===== src/rtl/unique_case_mux.sv =====
// Registered 4:1 selector with a unique-case decode, per-source saturating
// capture counters and a select-change strobe for debug visibility.
module unique_case_mux #(
    parameter int unsigned DATA_W = 1,
    parameter int unsigned CNT_W  = 8
) (
    input  logic              clk_in,
    input  logic              rst_n_in,
    input  logic [DATA_W-1:0] a_in,
    input  logic [DATA_W-1:0] b_in,
    input  logic [DATA_W-1:0] c_in,
    input  logic [DATA_W-1:0] d_in,
    input  logic [1:0]        sel_in,
    input  logic              en_in,
    input  logic              cnt_clr_in,
    output logic [DATA_W-1:0] y_out,
    output logic [1:0]        sel_q_out,
    output logic              sel_chg_out,
    output logic [CNT_W-1:0]  cnt_a_out,
    output logic [CNT_W-1:0]  cnt_b_out,
    output logic [CNT_W-1:0]  cnt_c_out,
    output logic [CNT_W-1:0]  cnt_d_out
);

    localparam int unsigned NUM_SRC = 4;
    localparam logic [CNT_W-1:0] CNT_MAX = '1;

    logic [DATA_W-1:0] mux_c;
    logic [CNT_W-1:0]  cnt_q [NUM_SRC];

    // Source decode; all four select codes are covered
    always_comb begin
        mux_c = '0;
        unique case (sel_in)
            2'b00: mux_c = a_in;
            2'b01: mux_c = b_in;
            2'b10: mux_c = c_in;
            2'b11: mux_c = d_in;
        endcase
    end

    // Output, select history and strobe registers
    always_ff @(posedge clk_in or negedge rst_n_in) begin
        if (!rst_n_in) begin
            y_out       <= '0;
            sel_q_out   <= 2'b00;
            sel_chg_out <= 1'b0;
        end else begin
            sel_chg_out <= en_in && (sel_in != sel_q_out);
            if (en_in) begin
                y_out     <= mux_c;
                sel_q_out <= sel_in;
            end
        end
    end

    // Saturating per-source counters; clear wins over increment
    always_ff @(posedge clk_in or negedge rst_n_in) begin
        if (!rst_n_in) begin
            for (int i = 0; i < NUM_SRC; i++) cnt_q[i] <= '0;
        end else if (cnt_clr_in) begin
            for (int i = 0; i < NUM_SRC; i++) cnt_q[i] <= '0;
        end else if (en_in && (cnt_q[sel_in] != CNT_MAX)) begin
            cnt_q[sel_in] <= cnt_q[sel_in] + CNT_W'(1);
        end
    end

    assign cnt_a_out = cnt_q[0];
    assign cnt_b_out = cnt_q[1];
    assign cnt_c_out = cnt_q[2];
    assign cnt_d_out = cnt_q[3];

endmodule


===== config.mk =====
export PLATFORM = asap7
export DESIGN_NAME = unique_case_mux
export DESIGN_NICKNAME = d
export VERILOG_FILES = /design/src/rtl/unique_case_mux.sv
export SDC_FILE = /design/constraint.sdc
export NUM_CORES = 1
export LEC_CHECK = 0
export BUFFER_PORTS_ARGS = -buffer_cell BUFx4_ASAP7_75t_R
export CAP_MARGIN = 20
export CORE_MARGIN = 1.2
export CORE_UTILIZATION = 35
export CORNER = BC
export DETAILED_ROUTE_END_ITERATION = 16
export PLACE_DENSITY = 0.52
export SLEW_MARGIN = 15
export SYNTH_ARGS = -nofsm -noshare
export SYNTH_HDL_FRONTEND = slang
export SYNTH_SLANG_ARGS = --single-unit

===== constraint.sdc =====
# times in ps, capacitances in fF
create_clock -name clk_in -period 280 [get_ports clk_in]
set_clock_uncertainty 5 [all_clocks]
set_input_delay 14 -clock clk_in [delete_from_list [all_inputs] [get_ports clk_in]]
set_output_delay 14 -clock clk_in [all_outputs]
set_load 1 [all_outputs]

==> impl_results.md, run 1 <==
* Internal power at 257 uW
* Tmin final at 238 ps
* Fin. Hold Viols at 0
* Worst Path Required at 311 ps
* Area growth from synthesis to layout at 22.8%
* Gate power share at 32.4%
* # nets final at 332
* Mapped Area at 34.0 sq um
* Ant. Diodes at 0
* Cell Rows at 35
* Io pins at 46
* Power per cell area at 9580 mW/mm^2
* Post_cts resized at 0
* Die Width at 12.3 microns
* Root buf cell: BUFx2
* Total gr overflow at 0
* Outcome: finished clean
* Flops & latches, synth at 36
* Switching Share at 35.8%
* Worst R2R Setup Slack at 42 ps
* Largest net degree at the start of global routing at 37
* Worst-path clk slew at 29 ps
* Worst setup SP type: flop
* First-pass GRT wire length at 1150 microns
* RSZ-0062 raised after global routing: no
* GR Util All Layers at 5.99%
* Max cap viols at 0
* Top-area cell type share of the netlist area at 40.1%
* Static Leak at 21.1 nW
* Drt first pass iters at 4
* Core ar. at 92.4 sq um
* Net load switching power at 143 uW
* Classification of the worst setup path: reg2reg
* Syn Area/Cell at 0.141 sq um
* DP Cell Count at 380
* Via/cell ratio at 6.13
* FMAX at 4200 MHz
* Final ANT Viol Nets at 0
* Final setup fails at 0
* Final Cycle Share at 85.1%
* Max Fanout on Critical Path at 11
* Die height at 12.3 microns
* Cells after Synth at 241
* Placer Congestion at 0.569
* Aggregate routed wire length at 724 microns
* Worst IR drop on VDD at 2.64 mV
* CP Capture Type: flop
* Slew headroom at 62.1%
* H-tree depth at 2
* Die area at 150 sq um
* Worst-Skew Late Latency at 40 ps
* Clock Power Share at 29.3%
* Starting DRT DRC Count at 47
* Worst EP arrival at 269 ps
* Cell taking the most area after synthesis: DFFASRHQNx1
* Sum Neg Setup Slack at 0 ps
* Seq pwr share at 38.4%
* Initial Util at 36.9%
* Vias in the first global route at 2,188
* Wire length per cell at 1.84 microns
* Post-synthesis sequential area ratio at 40.1%
* Synth cell types at 28
* Slew @ Worst Pin at 121 ps
* TritonCTS clock tree: done
* Worst hold path type: in2reg
* Finished Layout Cells at 393
* Synth warnings at 1
* Max Slew Vio Count at 0
* Port Buffers at 45
* Top post-synthesis cells by area: DFFASRHQNx1 (40%), OA211x2 (9.6%), NAND2x1 (8.0%)
* Clk sinks at 36
* Drt drc at 0
* Max Root-Sink Buffers at 2
* Layout cell share with drive strength beyond 1 at 43.3%
* Num CTS Buffers at 5
* Vias post-DR at 2,409
* Hpwl dp at 513 microns
per-layer routing:
| metal | vias up | global-route usage, % | wire length (microns) |
|---|---|---|---|
| M4 | 23 | 1.89 | 57 |
| M1 | 919 | - | - |
| M2 | 1338 | 15.1 | 315 |
| M5 | 0 | 1.73 | 26 |
| M7 | - | 0 | 0 |
| M6 | 0 | 0 | 0 |
| M3 | 129 | 10.7 | 324 |
cells in the final DEF (no fill, tap or decap), drive strengths merged:
master / n
OA211: 28
AOI21: 2
OAI21: 9
OR2: 3
OR3: 3
TIEHI: 36
AOI22: 2
AO211: 10
AO22: 2
DFFASRHQN: 36
OR4: 1
AND2: 18
OA21: 9
INV: 42
AO21: 15
AND5: 1
AND3: 3
NOR2: 4
NAND2: 31
BUF: 63
XNOR2: 5
registers in the layout, summed over array words and instances (netlist names):
signal and count:
cnt_b_out 8, y_out 1, cnt_c_out 8, cnt_d_out 8, cnt_a_out 8, sel_q_out 2, sel_chg_out 1
power by group through the flow:
| stage | Clock, mW | Combinational, mW | Sequential [mW] |
|---|---|---|---|
| after CTS | 0.119 | 0.131 | 0.154 |
| after global routing | 0.125 | 0.137 | 0.155 |
| after global placement | 0 | 0.129 | 0.158 |
| final | 0.117 | 0.130 | 0.154 |
| after detailed placement | 0 | 0.129 | 0.158 |
| after floorplan | 0 | 0.0954 | 0.156 |
metrics by stage:
stage | hold slack, ps | worst slack, ps | util (%) | area, sq um | total power, mW
2_1_floorplan | -7.90 | 58.1 | - | 35.6 | 0.251
3_3_place_gp | 23.3 | 39.0 | 44.1 | 40.7 | 0.287
3_5_place_dp | 23.3 | 37.6 | 44.1 | 40.7 | 0.287
4_1_cts | 0.330 | 44.2 | 45.3 | 41.8 | 0.404
5_1_grt | 0.128 | 37.2 | 45.3 | 41.8 | 0.417
6_report | 0.0556 | 41.9 | 45.3 | 41.8 | 0.401
final timing paths:
kind,from,endpoint,cells after the start
worst max register to register,cnt_d_out[2],cnt_b_out[0],8
worst min register to register,sel_q_out[0],sel_q_out[0],1
worst max-delay path,cnt_d_out[2],cnt_b_out[0],8
min in group asynchronous,rst_n_in,sel_q_out[0],3
worst min-delay path,en_in,sel_q_out[0],4
max in group asynchronous,rst_n_in,cnt_c_out[2],3
critical path: stages (launching register included):
cell and delay (ps):
DFFASRHQNx1 54, AND2x4 20, AO211x2 21, AOI22x1 15, AND5x2 35, AO21x1 26, BUFx6f 21, NAND2x1 7
OA211x2 25
cells by family after synthesis:
| kind of cell | synth area share (%) |
|---|---|
| other | 0.128 |
| flip-flops | 40.1 |
| buffers and inverters | 11.6 |
| AND/OR/NAND/NOR | 17.4 |
| AO/OA/AOI/OAI | 28.4 |
| XOR/XNOR | 2.36 |
repair_timing:
action | in CTS | in global routing
setup buffers | 0 | 0
hold buffers | 5 | 0
endpoints found under the hold margin | 48 | 0
final cells by class:
cell class | instances | area, sq um
Fill cell | 507 | 50.6
Multi-Input combinational cell | 146 | 16.4
Sequential cell | 36 | 13.6
Timing Repair Buffer | 56 | 5.60
Tap cell | 70 | 2.04
Inverter | 41 | 1.84
Tie cell | 36 | 1.57
Clock buffer | 7 | 0.612
Clock inverter | 1 | 0.0875
cell usage after synthesis, drive strengths merged:
library cell and number:
AO22 2, AOI22 2, AND3 3, AO21 15
OR2 3, OR4 1, NAND2 31, AND5 1
OAI21 9, AND2 18, DFFASRHQN 36, XNOR2 5
AOI21 2, AO211 10, OA211 28, NOR2 4
INV 41, OA21 9, OR3 3, BUF 17
TIEHI 1
(Power assumes the default switching activity.)
==> run 2: changes to the inputs <==
GPL_TIMING_DRIVEN = 0   (was unset)
clock period = 270 ps   (was 280 ps; I/O delays follow)
==> impl_results.md, run 2 (same netlist as run 1, synthesis figures left out) <==
* Outcome: finished clean
* Multi-input gate area at 16.4 sq um
* Static Leak at 22.9 nW
* Final Cell Area at 43.1 sq um
* Die area at 150 sq um
* Via/cell ratio at 6.11
* Final Cycle Share at 90.3%
* Worst setup margin at 26.1 ps
* Ant. Diodes at 0
* # nets final at 342
* Root buf cell: BUFx2
* Worst Path Required at 292 ps
* H-tree depth at 2
* GR Util All Layers at 6.38%
* Top Usage Layer GRT: M2
* Power per cell area at 9700 mW/mm^2
* Area growth from synthesis to layout at 26.7%
* Die Width at 12.3 microns
* FMAX at 4100 MHz
* GR Layer Usage M3 at 11.8%
* M2 usage at 15.5%
* Die height at 12.3 microns
* Worst-Skew Late Latency at 39 ps
* Classification of the worst setup path: reg2reg
* Post-Place Worst Slack at 31.8 ps
* Worst EP arrival at 265 ps
* Slowest Stage Delay on Critical Path at 53 ps
* Num CTS Buffers at 5
* Drt first pass iters at 2
* Worst path slowest cell: DFFASRHQNx1
* Worst hold path type: in2reg
* Tmin final at 244 ps
* TritonCTS clock tree: done
* Worst-path clk slew at 24 ps
* Sum Neg Setup Slack at 0 ps
* M4 usage at 2.02%
* Ordered cell list for the critical path: AND2x4 -> AO211x2 -> AOI22x1 -> AND5x2 -> AO21x1 -> BUFx3 -> BUFx6f -> OA211x2
* RSZ-0062 raised after global routing: no
* Postcts setup bufs at 0
* Largest net degree at the start of global routing at 37
* Io pins at 46
* Max Slew Vio Count at 0
* Hpwl dp at 563 microns
* Slew headroom at 62.8%
* Clk sinks at 36
* Commonest non-fill, non-tap cell in the layout: BUFx4
* Port Buffers at 43
* Post_cts resized at 0
* Cts hold-fix bufs at 6
* Cell Rows at 35
* Aggregate routed wire length at 775 microns
* Max Fanout on Critical Path at 10
* Max cap viols at 0
* Fin. Hold Viols at 0
* Layout cell share with drive strength beyond 1 at 45.0%
* Vias post-DR at 2,462
* Slew @ Worst Pin at 119 ps
* First-pass GRT wire length at 1200 microns
* Starting DRT DRC Count at 51
* Vias in the first global route at 2,287
* Placed Area at 42.0 sq um
* Placer Congestion at 0.564
* Worst setup SP type: flop
* Total gr overflow at 0
* CP Capture Type: flop
* Core ar. at 92.4 sq um
* Wire length per cell at 1.92 microns
* Worst IR drop on VDD at 2.50 mV
* Final setup fails at 0
* Initial Util at 36.9%
* FF+latch area at 13.6 sq um
* Most frequent cells in the layout: BUFx4 (43), INVx1 (39), DFFASRHQNx1 (36), TIEHIx1 (36), NAND2x1 (31)
* Drt drc at 0
* Fill cells at 519
* Final ANT Viol Nets at 0
* Max Root-Sink Buffers at 2
## run 2: critical path: cells and delay by family, from the launching register on
family | cells | cell delay [ps]
AOI/OAI and AO/OA | 4 | 72
and+or+nand+nor | 2 | 55
DFF | 1 | 53
buffers and inverters | 2 | 40
## run 2: stage by stage
stage	power [mW]	hold slack, ps	util, %	cells
4_1_cts	0.422	8.94	46.7	403
6_report	0.418	9.56	46.7	403
3_3_place_gp	0.303	22.6	45.5	389
2_1_floorplan	0.261	-8.40	-	276
5_1_grt	0.435	8.62	46.7	403
3_5_place_dp	0.304	22.0	45.5	389
## run 2: path summary, 6_finish.rpt
kind	from	cells after the start	end	slack [ps]
min in group asynchronous	rst_n_in	3	sel_chg_out	14
worst min-delay path	cnt_clr_in	4	cnt_a_out[6]	10
max in group asynchronous	rst_n_in	3	cnt_b_out[1]	220
worst max register to register	cnt_c_out[2]	8	cnt_d_out[7]	26
worst max-delay path	cnt_c_out[2]	8	cnt_d_out[7]	26
worst min register to register	y_out	2	y_out	44
## run 2: cell type report
class	count	area share, %
Multi-Input combinational cell	146	38.0
Sequential cell	36	31.6
Timing Repair Buffer	49	11.2
Buffer	17	4.90
Tap cell	70	4.73
Inverter	41	4.26
Tie cell	36	3.65
Clock buffer	8	1.59
## run 2: report_power, final
part | switching, mW | total (mW) | internal, mW
logic | 0.0647 | 0.141 | 0.0766
registers | 0.0130 | 0.159 | 0.146
clock network | 0.0671 | 0.118 | 0.0509
## run 2: metal layers
metal / share of wire (%) / vias up / wire length (microns)
M7: 0 / - / 0
M6: 0 / 0 / 0
M5: 3.5 / 0 / 27
M4: 7.6 / 26 / 59
M3: 45 / 125 / 348
M2: 44 / 1372 / 339
M1: - / 939 / -
